$ cat src/rtl/omega_ramp_ctrl.sv
// Slew-rate-limited omega sequencer for three_phase_shape: ramp, hold, soft stop, emergency stop.
// Optional zero-crossing dwell is enabled by defining ZERO_DWELL_EN.
module omega_ramp_ctrl #(
  parameter int unsigned OMEGA_BW  = 16,
  parameter int unsigned STEP_BW   = 16,
  parameter int unsigned DIV_BW    = 16,
  parameter int unsigned DWELL_CYC = 1000
) (
  input  logic                       clk,
  input  logic                       rst,
  input  logic                       enable,
  input  logic                       estop,
  input  logic signed [OMEGA_BW-1:0] target_omega,
  input  logic        [STEP_BW-1:0]  step,
  input  logic        [DIV_BW-1:0]   tick_div,
  output logic signed [OMEGA_BW-1:0] omega,
  output logic                       at_target,
  output logic                       busy,
  output logic                       fault,
  output logic        [1:0]          state
);

  localparam int unsigned XW = OMEGA_BW + 1;
  localparam int unsigned AW = (STEP_BW > XW) ? STEP_BW : XW;

  typedef enum logic [2:0] {StIdle, StRamp, StHold, StStop, StFault} state_e;

  state_e                     state_q, state_d;
  logic signed [OMEGA_BW-1:0] omega_q, omega_d;
  logic        [DIV_BW-1:0]   cnt_q, cnt_d;
  logic        [1:0]          state_code;

  logic signed [OMEGA_BW-1:0] omega_max, omega_min, tgt, omega_nxt;
  logic signed [XW-1:0]       omega_ext, goal, diff, upd;
  logic        [XW-1:0]       diff_abs, mag_x;
  logic        [AW-1:0]       step_eff, mag;
  logic                       tick, dwell_act, running;

  // Most-negative target is folded in so omega stays symmetric about zero.
  assign omega_max = {1'b0, {(OMEGA_BW-1){1'b1}}};
  assign omega_min = {1'b1, {(OMEGA_BW-1){1'b0}}};
  assign tgt       = (target_omega == omega_min) ? -omega_max : target_omega;

`ifdef ZERO_DWELL_EN
  localparam int unsigned DW = $clog2(DWELL_CYC + 2);
  logic [DW-1:0] dwell_q, dwell_d;
  logic          cross;
  assign dwell_act = (dwell_q != '0);
`else
  assign dwell_act = 1'b0;
`endif

  assign running = (state_q == StRamp) || (state_q == StStop);
  assign tick    = running && (cnt_q == tick_div) && !dwell_act;

  // Update arithmetic in one extra bit so diff never wraps.
  always_comb begin
    omega_ext = {omega_q[OMEGA_BW-1], omega_q};
    goal      = (state_q == StRamp) ? {tgt[OMEGA_BW-1], tgt} : '0;
    diff      = goal - omega_ext;
    diff_abs  = diff[XW-1] ? $unsigned(-diff) : $unsigned(diff);
    step_eff  = AW'(step);
    if ((state_q == StStop) && (step == '0)) step_eff = AW'(1);
    mag       = (AW'(diff_abs) < step_eff) ? AW'(diff_abs) : step_eff;
    mag_x     = mag[XW-1:0];
    upd       = diff[XW-1] ? (omega_ext - $signed(mag_x)) : (omega_ext + $signed(mag_x));
    omega_nxt = upd[OMEGA_BW-1:0];
  end

  always_comb begin
    state_d = state_q;
    omega_d = omega_q;
    cnt_d   = '0;
`ifdef ZERO_DWELL_EN
    dwell_d = '0;
    cross   = (omega_q != '0) && (omega_nxt != '0) &&
              (omega_nxt[OMEGA_BW-1] != omega_q[OMEGA_BW-1]);
`endif
    if (estop) begin
      state_d = StFault;
      omega_d = '0;
    end else begin
      unique case (state_q)
        StIdle: if (enable) state_d = StRamp;
        StRamp: begin
          if (!enable) begin
            state_d = StStop;
          end else begin
`ifdef ZERO_DWELL_EN
            if (dwell_act) begin
              dwell_d = dwell_q - 1'b1;
            end else if (tick && cross) begin
              omega_d = '0;
              dwell_d = DW'(DWELL_CYC);
            end else if (tick) begin
              omega_d = omega_nxt;
            end
`else
            if (tick) omega_d = omega_nxt;
`endif
            if (omega_d == tgt) state_d = StHold;
          end
        end
        StHold: begin
          if (!enable)              state_d = StStop;
          else if (tgt != omega_q)  state_d = StRamp;
        end
        StStop: begin
          if (enable) begin
            state_d = StRamp;
          end else begin
            if (tick) omega_d = omega_nxt;
            if (omega_d == '0) state_d = StIdle;
          end
        end
        StFault: if (!enable) state_d = StIdle;
        default: state_d = StIdle;
      endcase
    end
    // Counter only advances while staying in RAMP/STOP; any entry restarts it.
    if (running && (state_d == state_q) && !dwell_act && !tick) cnt_d = cnt_q + 1'b1;
`ifdef ZERO_DWELL_EN
    if (state_d != StRamp) dwell_d = '0;
`endif
  end

  always_comb begin
    case (state_d)
      StRamp:           state_code = 2'd1;
      StHold:           state_code = 2'd2;
      StStop, StFault:  state_code = 2'd3;
      default:          state_code = 2'd0;
    endcase
  end

  always_ff @(posedge clk) begin
    if (rst) begin
      state_q   <= StIdle;
      omega_q   <= '0;
      cnt_q     <= '0;
      at_target <= 1'b0;
      busy      <= 1'b0;
      fault     <= 1'b0;
      state     <= 2'd0;
`ifdef ZERO_DWELL_EN
      dwell_q   <= '0;
`endif
    end else begin
      state_q   <= state_d;
      omega_q   <= omega_d;
      cnt_q     <= cnt_d;
      at_target <= (state_d == StHold);
      busy      <= (state_d == StRamp) || (state_d == StStop);
      fault     <= (state_d == StFault);
      state     <= state_code;
`ifdef ZERO_DWELL_EN
      dwell_q   <= dwell_d;
`endif
    end
  end

  assign omega = omega_q;

endmodule

$ cat config.mk
export PLATFORM = ihp-sg13g2
export DESIGN_NAME = omega_ramp_ctrl
export DESIGN_NICKNAME = d
export VERILOG_FILES = /design/src/rtl/omega_ramp_ctrl.sv
export SDC_FILE = /design/constraint.sdc
export NUM_CORES = 1
export LEC_CHECK = 0
export ABC_AREA = 1
export BUFFER_PORTS_ARGS = -buffer_cell sg13g2_buf_2
export CORE_MARGIN = 17
export CORE_UTILIZATION = 45
export DETAILED_ROUTE_END_ITERATION = 7
export PLACE_DENSITY = 0.69
export SETUP_SLACK_MARGIN = 0.02
export SLEW_MARGIN = 20
export SYNTH_ARGS = -nofsm -noshare
export SYNTH_HDL_FRONTEND = slang
export SYNTH_SLANG_ARGS = --single-unit
export TNS_END_PERCENT = 20
$ cat constraint.sdc
create_clock -name clk -period 6.3 [get_ports clk]
set_input_delay 0 -clock clk [delete_from_list [all_inputs] [get_ports clk]]
set_output_delay 0 -clock clk [all_outputs]
set_load 0.05 [all_outputs]
### Word-level counts from Yosys, hierarchy flattened

Cells that the tools add are included.

| word-level totals | value |
|---|---|
| register bits after elaboration | 40 |
| output and inout bits | 21 |

| cells by class | value |
|---|---|
| $add $sub $neg | 5 |
| $lt $le $gt $ge | 1 |
| equality and inequality tests | 15 |
| multiplexer cells | 27 |
| bitwise logic cells | 1 |
| reduce and logical (&&, ||, !) cells | 15 |

Operators with widths:

| cell | count |
|---|---|
| $mux W16 | 13 |
| $mux W17 | 2 |
| $eq A16 B16 Y1 | 2 |
| $logic_not A16 Y1 | 2 |
| $pmux W16 S2 | 1 |
| $mux W3 | 9 |
| $lt A17 B16 Y1 | 1 |
| $neg A17 Y17 | 1 |
| $sub A17 B16 Y17 | 1 |
| $add A16 B1 Y16 const B | 1 |
| $add A16 B16 Y16 | 1 |
| $eq A16 B16 Y1 const B | 1 |
| $ne A16 B16 Y1 | 1 |
| $sub A16 B16 Y16 | 1 |
| $pmux W3 S5 | 1 |
| $eq A3 B2 Y1 const B | 4 |
| $eq A3 B1 Y1 const B | 2 |
| $eq A3 B3 Y1 const B | 2 |
| $pmux W2 S3 | 1 |
| $reduce_or A2 Y1 | 3 |
| $logic_and A1 B1 Y1 | 4 |
| $ne A2 B2 Y1 const B | 2 |
| $eq A3 B3 Y1 | 1 |
| $logic_not A3 Y1 | 1 |
| other kinds (5) | 6 |

### Logic depth before layout (Yosys ltp)

Gate-level depths: netlist of run 1.

| depth | value |
|---|---|
| depth after elaboration | 24 |
| depth in mapped cells | 77 |

### Worst setup path before layout of run 1

OpenSTA, ideal clock, no wires.

| timing path | value |
|---|---|
| path type | flip-flop to flip-flop |
| start | register fault (netlist name) |
| end | register cnt_q[4] |
| library setup time | 0.126 ns |
| arrival | 4.804 ns |
| data required time | 6.174 ns |
| path slack | 1.370 ns |
| stages on the path, launching flop included | 62 |
| cell sequence | dfrbpq_1 inv_2 nand2_2 inv_4 nand2_2 buf_4 nor2_1 a21oi_2 inv_2 o21ai_1 xnor2_1 nand2b_2 nand2b_1 nor2_2 nand2_2 nor2_2 nand2_2 nand2b_1 [... 26 more ...] nor2b_2 nand3_1 nand2_2 nand3_1 nand2_2 nand2_2 nand2_2 nand3_1 nand2_2 nand3_1 nand2_2 nand2_2 nand2_2 nand2_2 nand3_1 nand2_2 buf_8 nor3_2 |

RTL lines:

| item | line | source |
|---|---|---|
| to (signal assigned) | 151 | `cnt_q <= cnt_d;` |
| to (decl) | 30 | `logic [DIV_BW-1:0] cnt_q, cnt_d;` |

### Worst setup path in the final report of run 1

| timing path | value |
|---|---|
| start | register state_q[0] |
| end | register cnt_q[5] |

| between the ends | value |
|---|---|
| longest elaborated chain between the ends | 23 |
| elaborated cells on any way between the ends | 43 |

RTL lines:

| item | line | source |
|---|---|---|
| from (decl) | 28 | `state_e state_q, state_d;` |
| from (signal assigned) | 138 | `state_q <= StIdle;` |
| from (signal assigned) | 149 | `state_q <= state_d;` |
| $eq A3 B1 Y1 | 53, 59, 83 |  |
| $mux W17 | 59 | `goal = (state_q == StRamp) ? {tgt[OMEGA_BW-1], tgt} : '0;` |
| $sub A17 B16 Y17 | 60 | `diff = goal - omega_ext;` |
| $neg A17 Y17 | 61 | `diff_abs = diff[XW-1] ? $unsigned(-diff) : $unsigned(diff);` |
| $mux W17 | 61 |  |
| $lt A17 B16 Y1 | 64 | `mag = (AW'(diff_abs) < step_eff) ? AW'(diff_abs) : step_eff;` |
| $mux W16 | 64 |  |
| $add A16 B16 Y16 / $sub A16 B16 Y16 (equally long branches) | 66 | `upd = diff[XW-1] ? (omega_ext - $signed(mag_x)) : (omega_ext + $signed(mag_x));` |
| [... 7 more ...] | - |  |
| $mux W3 (on tied branches) | 86, 109 |  |
| $pmux W3 S5 | 83 | `unique case (state_q)` |
| $mux W3 | 79 | `if (estop) begin` |
| $eq A3 B3 Y1 | 121 | `if (running && (state_d == state_q) && !dwell_act && !tick) cnt_d = cnt_q + 1'b1;` |
| $logic_and A1 B1 Y1 | 121 |  |
| $logic_and A1 B1 Y1 * | 121 |  |
| $not A1 Y1 (no line) * | - |  |
| $reduce_or A2 Y1 (no line) * | - |  |

Mark *: on every way between the ends. The rest lies on a longest branch, timed or not. The select of a mux whose other input is x is not followed.
A chain may end at the register's enable or synchronous reset.

==> run metrics, run 1 <==
placed instance count 966; synthesized instance count 861; cell family with most CP delay simple AND/OR/NAND/NOR gates; max-fanout violation count 0; Diodes inserted 0; fmax 178 MHz; post-route ant nets 0; vias 5,550; GRT Overall Usage 8.62%; largest net degree at the start of global routing 9; cts bufs inserted 9; Seq/Total Area, Yosys 19.8%; CP Max Fanout 8; synth cell count leaders nand2_1, inv_1, nor2_1; final worst-path cycle share 89.2%; yosys warns 1; Synth Flop Type dfrbpq_1; slowest cell delay on critical path 220 ps; first-pass GRT wire length 32,000 um; drt drc 0; area added between synthesis and finish 12.9%; CTS tree built; Placed Instance Area 0.0101 mm2; core box area 0.0201 mm2; Worst Path Arrival 5650 ps; share of layout cells above drive strength 1 17.1%; most common cell in the netlist nand2_1; Final Cell Area 0.0106 mm2; antenna violations before repair 0; internal power 0.000762 W; Flop pwr share 25.8%; Synth area leader dfrbpq_1; placer congestion estimate 0.525; Peak VDD IR 2100 uV; clock share of power 13.1%; post-synth top area share 19.8%; final std cells w/o fill 1,003; Die H 178 um; Fillers 1,282; vias in the first global route 5,508; initial core utilization 46.6%; Least-Margin Pin Slew 372 ps; Vias/cell 5.53; switching power total 0.000529 W; Critical Path Source Type flip-flop; HP Class primary input to flip-flop; Comb pwr share 61.1%; # IOs 73; Die Area 0.0318 mm2; Pwr Density 122 mW/mm2; Netlist Area Pre-Place 0.00939 mm2; RSZ-0062 raised after global routing false; grt ovf 0; TNS Setup 0 ps; tap cells 0; Final Slew Violations 0; post-DR wirelength/cell 20.3 um; CP dominant cell by count nand2_2; die width 178 um; slowest stage cell on the critical path dfrbpq_1; Max Clock Skew 3.16 ps; drt pass-1 iters 5; status finished, final reports clean; Root Driver buf_8; Final setup viols 0; Setup CP Type flip-flop to flip-flop; Port Buffers 72; Data required, critical path 6340 ps; FP Rows 37; Leakage 628 nW; Clock Latency Late Sink 170 ps; clock-pin slew on the worst setup and hold paths 30 ps; Clock Tree Buf Depth 2; CTS H-tree depth 3; crit end category flip-flop; synth top area cells dfrbpq_1, nand2_1, xnor2_1; # nets final 1,055; drt initial violations 266; Worst Path Buf+Inv 8; drt total wl 20,300 um; Final Hold Fails 0; Mean Syn Cell Area 10.9 um2; Yosys reg bits 38; TritonCTS Sinks 38; max-cap viol count 0; Netlist cell types 32; Slew headroom 85.2%; Min Clock Period, post-route 5620 ps; Switching Share 41.0%; hpwl dp 17,300 um; fin util 52.6%
[cell families (layout without fill, tap and decap cells)]
kind of cell	Yosys count	in the layout	synth area share, %
AO/OA/AOI/OAI	122	122	12.4
XOR/XNOR	91	91	14.1
buffers and inverters	137	242	10.4
flip-flops	38	38	19.8
other	1	38	0.0773
AND/OR/NAND/NOR	472	472	43.2
[what timing repair did]
item | CTS | global route
hold endpoints to repair | 3 | 0
hold buffers | 1 | 0
resized for setup | 0 | 15
setup buffers | 0 | 25
endpoints found under the setup margin | 0 | 16
[cell usage in the layout, fill, tap and decap left out, types with 11 or more instances in the layout]
cell,n
a21oi_1,62
xnor2_1,67
nand2_1,157
o21ai_1,43
nand2b_1,25
nand4_1,12
nor2b_1,11
nand3_1,56
tiehi,38
nor2_1,99
buf_2,79
inv_1,103
nand2_2,42
buf_1,40
xor2_1,24
dfrbpq_1,38
nor3_2,11
nor3_1,21
[worst reg2reg max path: cells and delay by family, from the launching register on]
| family | cells | stage delay [ps] |
|---|---|---|
| and+or+nand+nor | 52 | 3800 |
| AOI/OAI and AO/OA | 4 | 330 |
| buffers and inverters | 8 | 900 |
| xor gates and xnor gates | 2 | 270 |
| DFF | 1 | 220 |
[power groups by stage]
stage / clock (W) / combinational [W] / sequential (W)
5_1_grt: 0.000183 / 0.000894 / 0.000334
4_1_cts: 0.000173 / 0.000761 / 0.000333
3_3_place_gp: 0 / 0.000748 / 0.000336
2_1_floorplan: 0 / 0.000648 / 0.000340
3_5_place_dp: 0 / 0.000754 / 0.000336
6_report: 0.000169 / 0.000789 / 0.000333
[registers in the layout, summed over array words and instances, names as in the netlist]
signal     count
at_target      1
omega         16
state_q        2
cnt_q         16
state          2
fault          1
[final timing paths]
| path | startpoint | end | slack [ps] | cells past startpoint |
|---|---|---|---|---|
| max | state_q[0] | cnt_q[5] | 680 | 66 |
| min | estop | fault | 70 | 3 |
| max reg2reg | state_q[0] | cnt_q[5] | 680 | 66 |
| min reg2reg | cnt_q[0] | cnt_q[0] | 340 | 1 |
[stage by stage]
step	worst slack [ps]	total power, W	hold WS [ps]
2_1_floorplan	1370	0.000988	52.7
3_3_place_gp	559	0.00108	142
3_5_place_dp	447	0.00109	143
4_1_cts	423	0.00127	35.7
5_1_grt	3.48	0.00141	83.7
6_report	683	0.00129	66.0
[final cells by class]
cell class / instances / area, um2 / area share (%)
multi-input cells: 685 / 6560 / 62.0
flip-flops and latches: 38 / 1860 / 17.6
repair buffers: 122 / 1050 / 9.93
inverters: 109 / 619 / 5.84
tie cells: 38 / 276 / 2.60
clock buffers: 9 / 212 / 2.00
clock inverters: 2 / 10.9 / 0.103
[routing by layer]
| layer | wire (um) | vias to the layer above | GRT usage, % |
|---|---|---|---|
| Metal1 | - | 3008 | - |
| Metal2 | 10700 | 2422 | 21.3 |
| Metal3 | 8860 | 120 | 13.8 |
| Metal4 | 721 | 0 | 0.184 |
| Metal5 | 0 | - | 0 |
(Power assumes the default switching activity.)
==> inputs of run 2 (changes only) <==
Settings changed: ABC_AREA 1 to unset, PLACE_DENSITY 0.69 to 0.67.
==> run metrics, run 2 <==
status finished, final reports clean; fmax 166 MHz; fin util 51.0%; most frequent cells in the layout buf_1, nor2_1, nand2_1, o21ai_1, buf_2; Port Buffers 72; Peak VDD IR 5190 uV; Data required, critical path 6360 ps; hpwl dp 34,900 um; antenna violations before repair 0; most common cell in the netlist nor2_1; clock-pin slew on the worst setup and hold paths 30 ps; post-synth top area share 12.3%; Die H 218 um; Clock Tree Buf Depth 2; Die Area 0.0473 mm2; drt initial violations 800; Min Clock Period, post-route 6010 ps; DP Worst Slack -315 ps; TNS Setup 0 ps; RR Startpoint fault; max-fanout violation count 0; cts bufs inserted 9; yosys warns 1; Final Hold Fails 0; Synth Flop Type dfrbpq_1; max-cap viol count 0; Seq/Total Area, Yosys 12.3%; drt total wl 42,000 um; CP Max Fanout 8; tap cells 0; Diodes inserted 0; vias 10,496; synthesized instance count 1,358; slowest cell delay on critical path 320 ps; CTS H-tree depth 3; core box area 0.0332 mm2; Mean Syn Cell Area 11.2 um2; Critical Path Source Type flip-flop; CP dominant cell by count o21ai_1; Synth area leader dfrbpq_1; largest net degree at the start of global routing 9; crit end category flip-flop; Netlist Area Pre-Place 0.0152 mm2; Yosys reg bits 38; HP Class primary input to flip-flop; Fin Hold WS 66.6 ps; worst hold start estop; Netlist cell types 38; placer congestion estimate 0.532; TritonCTS Sinks 38; Max Clock Skew 6.68 ps; commonest non-fill, non-tap cell in the layout buf_1; synth top area cells dfrbpq_1, xnor2_1, o21ai_1; post-DR wirelength/cell 27.1 um; share of layout cells above drive strength 1 11.2%; vias in the first global route 9,909; post-route ant nets 0; # IOs 73; R2R depth 37; synth cell count leaders nor2_1, nand2_1, o21ai_1; grt ovf 0; Vias/cell 6.78; Final Slew Violations 0; hold path cells 3; hold endpoint fault; Worst Path Arrival 6070 ps; drt pass-1 iters 5; Pwr Density 84.8 mW/mm2; Leakage 1060 nW; Slew headroom 72.9%; # nets final 1,600; Final setup viols 0; Root Driver buf_8; CTS tree built; Setup CP Type flip-flop to flip-flop; R2R Setup Slk 290 ps; die width 218 um; final worst-path cycle share 95.4%; Least-Margin Pin Slew 680 ps; final worst slack 291 ps; FP Rows 48; area added between synthesis and finish 11.6%; drt drc 0; first-pass GRT wire length 63,500 um; GRT Overall Usage 11.3%; initial core utilization 45.7%; Clock Latency Late Sink 170 ps; slowest stage cell on the critical path or4_1; RR Endpoint cnt_q[12]
==> run 2: metrics by stage <==
step                      cell area, um2  instances  total power [W]
final                              16900       1548          0.00144
after global routing               16900       1548          0.00152
after floorplan                    15400       1395         0.000987
after detailed placement           16100       1490          0.00118
after CTS                          16400       1506          0.00136
after global placement             16100       1490          0.00117
==> run 2: where the power goes <==
group / switching, W / internal [W]
Combinational: 0.000554 / 0.000377
Clock: 0.0000667 / 0.000106
Sequential: 0.00000128 / 0.000329
==> run 2: what timing repair did <==
action / 4_1_cts / 5_1_grt
hold buffers: 1 / 0
setup buffers: 4 / 42
gates resized for setup: 2 / 41
endpoints found under the setup margin: 18 / 21
hold endpoints to repair: 2 / 0
pin swaps: 3 / 43
==> run 2: worst max-delay path by stage <==
| stage | startpoint | to | slack [ps] | cells after the start |
|---|---|---|---|---|
| after floorplan | state_q[0] | cnt_q[0] | 710 | 42 |
| after global placement | state_q[0] | cnt_q[0] | -300 | 38 |
| after detailed placement | state_q[0] | cnt_q[0] | -320 | 38 |
| after CTS | state_q[0] | cnt_q[11] | 30 | 38 |
| after global routing | fault | cnt_q[6] | -30 | 39 |
| final | fault | cnt_q[12] | 290 | 37 |
==> run 2: logic make-up after synthesis <==
group	Yosys count	share of synthesized area (%)
compound gates	296	20.3
xor+xnor	123	11.8
buf+inv	175	8.81
flops	38	12.3
mux	48	5.76
other cells	1	0.0479
simple gates	677	41.0
==> run 2: final cells by class <==
type / instances / area [um2]
fillers: 2148 / 16300
multi-input cells: 1144 / 12000
repair buffers: 255 / 2160
flip-flops and latches: 38 / 1870
inverters: 62 / 339
tie cells: 38 / 276
clock buffers: 9 / 212
clock inverters: 2 / 10.9
==> run 2: worst max-delay path, delay by kind of cell, from the launching register on <==
| kind | cells | cell delay (ps) |
|---|---|---|
| flip-flops | 1 | 210 |
| AND/OR/NAND/NOR | 13 | 2020 |
| buffers and inverters | 7 | 930 |
| AO/OA/AOI/OAI | 15 | 2350 |
| XOR/XNOR | 1 | 170 |
| multiplexers | 1 | 210 |
==> run 2: metal layers <==
layer | GRT usage [%] | wire [um]
Metal3 | 18.3 | 18700
Metal2 | 27.0 | 19800
Metal4 | 0.854 | 3410
Metal5 | 0 | 47
==> inputs of run 3 (changes only) <==
Settings changed: CTS_BUF_LIST set to sg13g2_buf_2 sg13g2_buf_4 sg13g2_buf_8.
Clock period 6.3 ns to 6.65 ns, I/O delays scaled along.
==> run metrics, run 3 (same netlist as run 2, synthesis figures left out) <==
status finished, final reports clean; share of layout cells above drive strength 1 9.86%; tap cells 0; # nets final 1,583; R2R Setup Slk 370 ps; Diodes inserted 0; Data required, critical path 6710 ps; initial core utilization 45.7%; slowest cell delay on critical path 260 ps; drt initial violations 848; TritonCTS Sinks 38; placer congestion estimate 0.558; Root Driver buf_8; Leakage 1080 nW; worst hold start estop; Clock Tree Buf Depth 2; vias 10,388; Pwr Density 80.6 mW/mm2; drt pass-1 iters 5; Final setup viols 0; drt total wl 42,000 um; Peak VDD IR 2290 uV; R2R depth 36; fmax 159 MHz; Setup CP Type flip-flop to flip-flop; GRT Overall Usage 11.3%; hold path cells 3; vias in the first global route 9,883; core box area 0.0332 mm2; RR Startpoint state_q[1]; area added between synthesis and finish 9.90%; post-DR wirelength/cell 27.4 um; Final Hold Fails 0; Slew headroom 76.4%; sequential cell area 0.00186 mm2; final worst-path cycle share 94.5%; fin util 50.2%; antenna violations before repair 0; slowest stage cell on the critical path mux2_1; cts bufs inserted 9; CP dominant cell by count a221oi_1; clock-pin slew on the worst setup and hold paths 30 ps; Critical Path Source Type flip-flop; HP Class primary input to flip-flop; FP Rows 48; CP Max Fanout 8; largest net degree at the start of global routing 9; Fillers 2,125; CTS H-tree depth 3; RSZ-0062 raised after global routing true; max-cap viol count 0; # IOs 73; Die Area 0.0473 mm2; most frequent cells in the layout buf_1, nor2_1, nand2_1, o21ai_1, buf_2; TNS Setup 0 ps; Tot Pwr 0.00134 W; Clock Latency Late Sink 180 ps; RR Endpoint cnt_q[10]; post-route ant nets 0; Worst Path Buf+Inv 6; CP Depth 36; Worst Path Arrival 6340 ps; Multi-input gate area 0.0120 mm2; die width 218 um; grt ovf 0; Port Buffers 72; cell family with most CP delay compound AO/OA/AOI/OAI gates; Min Clock Period, post-route 6280 ps; hold endpoint fault; Max Clock Skew 5.59 ps; Least-Margin Pin Slew 592 ps; crit end category flip-flop; first-pass GRT wire length 64,000 um; max-fanout violation count 0; Vias/cell 6.79; CTS tree built; Die H 218 um; Final Slew Violations 0; hpwl dp 34,700 um; commonest non-fill, non-tap cell in the layout buf_1; drt drc 0
## run 3: changes by cell type in the layout (fill, tap and decap cells not counted), sizes merged
cell  delta
buf     -17
## run 3: worst reg2reg max path, delay by kind of cell, from the launching register on
kind	cells	stage delay [ps]
AO/OA/AOI/OAI	13	2270
flip-flops	1	240
multiplexers	3	750
AND/OR/NAND/NOR	13	1960
buffers and inverters	6	850
XOR/XNOR	1	140
## run 3: through the flow
stage                     cell area [um2]  hold WS [ps]  setup WS (ps)  cells
after floorplan                     15400          52.7           1060   1395
after global placement              15900           143            293   1461
after detailed placement            15900           150           42.2   1461
after CTS                           16100          45.9           26.1   1473
after global routing                16700          78.5          -27.4   1531
final                               16700          60.8            367   1531
## run 3: area by class of cell
class / instances / area share (%)
clock buffers: 9 / 1.27
inverters: 62 / 2.03
clock inverters: 2 / 0.0653
tie cells: 38 / 1.66
repair buffers: 238 / 11.7
flip-flops and latches: 38 / 11.2
multi-input cells: 1144 / 72.1
## run 3: how the worst max path moves through the flow
stage / endpoint / slack (ps) / start
final: cnt_q[10] / 370 / state_q[1]
after global routing: cnt_q[14] / -30 / state_q[0]
after global placement: cnt_q[15] / 290 / state_q[1]
after CTS: cnt_q[10] / 30 / state_q[0]
after floorplan: cnt_q[0] / 1060 / state_q[0]
after detailed placement: cnt_q[10] / 40 / state_q[0]
## run 3: metal layers
layer	share of wire [%]	wire (um)	GRT usage, %	up-vias
Metal1	-	-	-	5090
Metal2	48	20300	27.8	4854
Metal3	45	18800	18.0	435
Metal4	6.7	2800	0.669	9
Metal5	0.19	81	0	-
## run 3: repair_timing
action | 4_1_cts | 5_1_grt
resized for setup | 0 | 19
hold endpoints to repair | 2 | 0
hold buffers | 1 | 0
setup endpoints to repair | 0 | 21
setup buffers | 0 | 58
## run 3: power by group
| part | switching [W] | internal [W] | total (W) |
|---|---|---|---|
| clock network | 0.0000641 | 0.000100 | 0.000165 |
| registers | 0.00000109 | 0.000312 | 0.000313 |
| logic | 0.000520 | 0.000345 | 0.000865 |
| total | 0.000585 | 0.000757 | 0.00134 |
